## src/rtl/shift_pipe.sv

```systemverilog
// shift_pipe: pipelined barrel-shift execution unit (SLL/SRL/SRA/ROTR).
//
// The shift amount is consumed in STAGES register stages; stage i applies a
// contiguous slice of amount bits to the partial result it receives. Each
// stage carries valid, op, partial data, amount, SRA sign bit and tag.
//
// Ports:
//   clock, reset     rising-edge clock, asynchronous active-low reset
//   flush            squash every in-flight op; input is refused that cycle
//   in_valid/ready   operation handshake (in_op, in_data, in_amount, in_tag)
//   out_valid/ready  result handshake (out_data, out_tag)
module shift_pipe #(
  parameter int unsigned WIDTH   = 32,
  parameter int unsigned STAGES  = 2,
  parameter int unsigned SHAMT_W = $clog2(WIDTH),
  parameter int unsigned TAG_W   = 5
) (
  input  logic               clock,
  input  logic               reset,
  input  logic               flush,
  input  logic               in_valid,
  output logic               in_ready,
  input  logic [1:0]         in_op,
  input  logic [WIDTH-1:0]   in_data,
  input  logic [SHAMT_W-1:0] in_amount,
  input  logic [TAG_W-1:0]   in_tag,
  output logic               out_valid,
  input  logic               out_ready,
  output logic [WIDTH-1:0]   out_data,
  output logic [TAG_W-1:0]   out_tag
);

  // Amount bits handled per stage; trailing stages may get an empty slice.
  localparam int B = (int'(SHAMT_W) + int'(STAGES) - 1) / int'(STAGES);

  // Apply the amount bits belonging to one stage to a partial result.
  function automatic logic [WIDTH-1:0] shift_bits(input logic [1:0]         op,
                                                  input logic [WIDTH-1:0]   d,
                                                  input logic [SHAMT_W-1:0] amt,
                                                  input logic               sign,
                                                  input int                 stage);
    logic [WIDTH-1:0] r;
    int               lo;
    int               hi;
    lo = stage * B;
    hi = lo + B;
    if (hi > int'(SHAMT_W)) hi = int'(SHAMT_W);
    r = d;
    for (int b = 0; b < int'(SHAMT_W); b++) begin
      if (b >= lo && b < hi && amt[b]) begin
        case (op)
          2'b00:   r = r << (1 << b);
          2'b01:   r = r >> (1 << b);
          // Sign comes from the original operand, not the partial result.
          2'b10:   r = (r >> (1 << b)) | (sign ? ~({WIDTH{1'b1}} >> (1 << b)) : '0);
          default: r = (r >> (1 << b)) | (r << (WIDTH - (1 << b)));
        endcase
      end
    end
    return r;
  endfunction

  logic               vld_q  [STAGES];
  logic [1:0]         op_q   [STAGES];
  logic [WIDTH-1:0]   data_q [STAGES];
  logic [SHAMT_W-1:0] amt_q  [STAGES];
  logic               sign_q [STAGES];
  logic [TAG_W-1:0]   tag_q  [STAGES];

  // Inputs seen by each stage (from the ports for stage 0, else previous stage).
  logic               src_vld  [STAGES];
  logic [1:0]         src_op   [STAGES];
  logic [WIDTH-1:0]   src_data [STAGES];
  logic [SHAMT_W-1:0] src_amt  [STAGES];
  logic               src_sign [STAGES];
  logic [TAG_W-1:0]   src_tag  [STAGES];
  logic [WIDTH-1:0]   nxt_data [STAGES];

  logic en;
  logic accept;

  assign en        = !vld_q[STAGES-1] || out_ready;
  assign in_ready  = en && !flush;
  assign accept    = in_valid && in_ready;
  assign out_valid = vld_q[STAGES-1];
  assign out_data  = data_q[STAGES-1];
  assign out_tag   = tag_q[STAGES-1];

  always_comb begin
    src_vld[0]  = accept;
    src_op[0]   = in_op;
    src_data[0] = in_data;
    src_amt[0]  = in_amount;
    src_sign[0] = in_data[WIDTH-1];
    src_tag[0]  = in_tag;
    for (int i = 1; i < int'(STAGES); i++) begin
      src_vld[i]  = vld_q[i-1];
      src_op[i]   = op_q[i-1];
      src_data[i] = data_q[i-1];
      src_amt[i]  = amt_q[i-1];
      src_sign[i] = sign_q[i-1];
      src_tag[i]  = tag_q[i-1];
    end
    for (int i = 0; i < int'(STAGES); i++) begin
      nxt_data[i] = shift_bits(src_op[i], src_data[i], src_amt[i], src_sign[i], i);
    end
  end

  always_ff @(posedge clock or negedge reset) begin
    if (!reset) begin
      for (int i = 0; i < int'(STAGES); i++) begin
        vld_q[i]  <= 1'b0;
        op_q[i]   <= '0;
        data_q[i] <= '0;
        amt_q[i]  <= '0;
        sign_q[i] <= 1'b0;
        tag_q[i]  <= '0;
      end
    end else begin
      for (int i = 0; i < int'(STAGES); i++) begin
        // Flush wins over both advance and handoff.
        if (flush) begin
          vld_q[i] <= 1'b0;
        end else if (en) begin
          vld_q[i] <= src_vld[i];
        end
        // Payload moves in lock-step with the pipe; bubbles are not compacted.
        if (en) begin
          op_q[i]   <= src_op[i];
          data_q[i] <= nxt_data[i];
          amt_q[i]  <= src_amt[i];
          sign_q[i] <= src_sign[i];
          tag_q[i]  <= src_tag[i];
        end
      end
    end
  end

endmodule
```

## config.mk

```make
export PLATFORM = asap7
export DESIGN_NAME = shift_pipe
export DESIGN_NICKNAME = d
export VERILOG_FILES = /design/src/rtl/shift_pipe.sv
export SDC_FILE = /design/constraint.sdc
export NUM_CORES = 1
export LEC_CHECK = 0
export ABC_AREA = 1
export BUFFER_PORTS_ARGS = -buffer_cell BUFx2_ASAP7_75t_R
export CORE_MARGIN = 1.2
export CORE_UTILIZATION = 39
export CORNER = WC
export CTS_CLUSTER_SIZE = 28
export DETAILED_ROUTE_END_ITERATION = 8
export GPL_TIMING_DRIVEN = 0
export PLACE_DENSITY_LB_ADDON = 0.3
export SYNTH_ARGS = -nofsm -noshare
export SYNTH_HDL_FRONTEND = slang
export SYNTH_SLANG_ARGS = --single-unit
```

## constraint.sdc

```tcl
# times in ps, capacitances in fF
create_clock -name clock -period 1110 [get_ports clock]
set_clock_uncertainty 10 [all_clocks]
set_input_delay 277.5 -clock clock [delete_from_list [all_inputs] [get_ports clock]]
set_output_delay 277.5 -clock clock [all_outputs]
set_load 5 [all_outputs]
```

## Word level (Yosys, flattened, before mapping)

Cells that the tools add are included.

| storage, ports and cells | value |
|---|---|
| register bits after elaboration | 84 |
| output and inout port bits | 39 |

| cells by class | value |
|---|---|
| equal/unequal tests | 4 |
| multiplexer cells | 19 |
| bitwise logic cells | 10 |
| reduce and logical (&&, ||, !) cells | 8 |

Operators by type and width:

| operator | number |
|---|---|
| one-hot mux 32 bit (3 select lines) | 5 |
| 2-to-1 mux 32 bit | 10 |
| OR 16 x 32 -> 32 bit | 2 |
| OR 24 x 32 -> 32 bit | 2 |
| OR 28 x 32 -> 32 bit | 2 |
| OR 30 x 32 -> 32 bit | 2 |
| OR 31 x 32 -> 32 bit | 2 |
| equality test 2 x 1 -> 1 bit (second input constant) | 2 |
| equality test 2 bit (second input constant) | 2 |
| zero test 2 bit | 2 |
| 2-to-1 mux 1 bit | 4 |
| logical AND 1 bit | 2 |
| zero test 1 bit | 2 |
| nonzero test 2 bit | 1 |
| logical OR 1 bit | 1 |

## Logic depth before layout (Yosys ltp)

| logic depth | value |
|---|---|
| depth in word-level cells | 10 |
| depth in mapped cells | 10 |
| depth with buffers taken out | 9 |

## Worst setup path before layout

No wires, ideal clock.

| timing | value |
|---|---|
| path kind | in2out |
| start | input out_ready |
| end | output in_ready |
| arrival | 398.5 ps |
| required time | 822.5 ps |
| slack | 424.0 ps |
| stages | 3 |
| path buffers | 1 |
| cell sequence | NOR2x1 -> BUFx2 -> NOR2x1 |

| between the ends | value |
|---|---|
| word-level cells in the longest chain between the ends | 2 |

RTL lines:

| item | line | text |
|---|---|---|
| from (decl) | 28 | `input logic out_ready,` |
| logical OR 1 bit | 82 | `assign en = !vld_q[STAGES-1] \|\| out_ready;` |
| logical AND 1 bit | 83 | `assign in_ready = en && !flush;` |
| to (decl) | 22 | `output logic in_ready,` |

Every way passes these cells.

## Worst setup path after layout

Same ends and word-level chain as after synthesis.

==> qor.csv <==
metric,value,unit
status,finished clean,
grt_pass1_wl,4224,um
grt_use_total,8.952,%
yosys.area.top_type_share,27.47,%
portBuffers,84,
synth_area_leader_cell,DFFASRHQNx1,
async_reset_ff_share,100.0,%
slew_violations,0,
critPathMaxStageDelay,67,ps
initialDrtViolationCount,111,
die_w,19.33,um
first_global_vias,7795,
final_util,45.37,%
drc,0,
seq_area_frac_synth,27.47,%
globalplace.congestion,0.6247,
hpwl,2276,um
grt_max_degree,37,
ctsLongestPathBuffers,2,
cts_root_buffer,BUFx4,
path_max_fanout,10,
routedLengthm2,1055,um
end_kind,output port,
numCtsBuffers,9,
start_kind,primary input,
ys_seq_elements,81,
wl_m3,1347,um
synthTopCellsByCount,"117 x OAI21x1, 105 x NAND2x1, 97 x AOI21x1, 94 x INVx1, 81 x DFFASRHQNx1",
n_antenna_cell,0,
p_per_area,1825,mW/mm2
start_util,39.64,%
power.leakage,1280,nW
tns,0,ps
cp_common_cell,BUFx2,
dieHeight,19.33,um
cp-endpoint,in_ready,
num_vias,8469,
reg2reg_slack,621,ps
ys_top_cells_by_area,"DFFASRHQNx1 27%, OAI21x1 12%, AOI21x1 10%",
yosys_warnings,1,
drt_wl_total,2678,um
required,823,ps
post-route-min-period,778.6,ps
synth_area,111.8,um2
cts_tree,built,
cp-startpoint,out_ready,
cts_setup_buffers,0,
clk_latency,97,ps
hold_buffers,0,
cts.sinks,81,
post_cts_resized,0,
critPathSlowestCell,BUFx2,
grt.overflow.total,0,
row_count,62,
wl_per_cell,2.206,um
vias_per_cell,6.976,
clock.fmax,1284,MHz
hold_viol,0,
cts_max_level,3,
setup_viol,0,
arrival,491,ps
ys.flop_type,DFFASRHQNx1,
core-area,282.0,um2
die_area,373.6,um2
r2r_end,out_data[27],
syn_to_final_growth,14.46,%
nNetsFinal,1134,
postSynthAreaPerCell,0.1231,um2
r2r_cells,5,
n_fill_cell,1584,
hold_class,reg2reg,
rsz0062_at_grt,no,
path_class,in2out,
reg2reg_from,out_valid,
antenna_left,0,
dr_wl_m4,211,um
power.total,233.5,uW
syn_inst,908,
cap_violations,0,
yosysMostFrequentCell,OAI21x1,
drive_gt1_share,28.72,%
worstMarginPinSlew,144.8,ps
path_clk_slew,42,ps
first_pass_iters,4,
path_cells,BUFx2 -> NOR2x1 -> BUFx2 -> NOR2x1 -> BUFx2,
irDropWorstVdd,0.0005658,V
ys_types,35,
fin_crit_sh,70.14,%
max_slew_margin,54.77,%
io_pins,88,
==> final cells by class <==
type | count | area, um2 | share of cell area (%)
Clock buffer | 11 | 1.298 | 1.014
Inverter | 102 | 4.709 | 3.680
Tap cell | 124 | 3.616 | 2.826
Timing Repair Buffer | 86 | 6.794 | 5.310
Multi-Input combinational cell | 628 | 67.29 | 52.59
Tie cell | 81 | 3.543 | 2.769
Sequential cell | 81 | 30.71 | 24.00
Buffer | 96 | 9.040 | 7.065
Clock inverter | 5 | 0.9623 | 0.7521
==> state kept, by name (all words and copies together), names as in the netlist <==
register and flops:
sign_q 1, op_q 2, out_tag 5, out_valid 1, data_q 32, amt_q 2, out_data 32, src_tag 5
src_vld 1
==> logic make-up after synthesis <==
| family | after synthesis | share of synthesized area, % |
|---|---|---|
| compound gates | 354 | 37.34 |
| simple gates | 273 | 22.71 |
| buf+inv | 198 | 12.30 |
| flops | 81 | 27.47 |
| xor+xnor | 1 | 0.1435 |
| other cells | 1 | 0.03913 |
==> power breakdown <==
group	total, mW	internal (mW)	switching, mW
combinational	0.111	0.0436	0.0661
clock	0.0451	0.0193	0.0258
sequential	0.0777	0.0687	0.00882
==> routing by layer <==
layer  global-route usage [%]  part of all wire, %
M4                      1.581                  7.9
M5                      1.881                  2.4
M6                          0                    0
M3                      18.66                   50
M2                      21.21                   39
M7                          0                    0
==> critical path, delay by kind of cell <==
family	cells	cell delay [ps]
buffers and inverters	3	147
AND/OR/NAND/NOR	2	63
==> stage by stage <==
step / setup slack, ps / area (um2) / instances / hold slack [ps]
after floorplan: 424.0 / 115.3 / 988 / 69.46
after global placement: 336.7 / 125.0 / 1196 / 72.87
after detailed placement: 332.8 / 125.7 / 1198 / 73.55
after CTS: 331.0 / 128.0 / 1214 / 72.65
after global routing: 319.5 / 128.0 / 1214 / 75.86
final: 331.4 / 128.0 / 1214 / 71.35
==> worst min path at each step <==
stage,slack [ps],start,cells after the start,end
after floorplan,69,out_data[23],1,out_data[23]
after global placement,73,out_data[24],1,out_data[24]
after detailed placement,74,out_data[27],1,out_data[27]
after CTS,73,out_data[27],1,out_data[27]
after global routing,76,out_data[25],1,out_data[25]
final,71,out_data[24],1,out_data[24]
==> cells in the final DEF (no fill, tap or decap), types with 2 or more instances in the layout <==
cell	netlist	routed
BUFx4	1	11
AND2x4	4	4
AO22x1	8	8
NAND2x2	4	4
OR2x2	2	2
NOR2x2	3	3
TIEHIx1	1	81
NOR2x1	51	51
BUFx12f	7	7
AOI21x1	97	97
AND2x2	59	59
INVx2	6	6
INVx5	1	2
AND3x1	10	10
AOI22x1	50	50
DFFASRHQNx1	81	81
INVx1	94	94
NAND2x1	105	105
NAND3x1	8	8
OR3x1	25	25
BUFx3	10	10
BUFx5	3	3
BUFx16f	0	2
BUFx6f	5	5
OAI22x1	9	9
OA22x2	4	4
OA21x2	29	29
BUFx2	69	152
OAI21x1	117	117
AO21x1	39	39
Note: power is estimated with default switching activity, not from simulation.
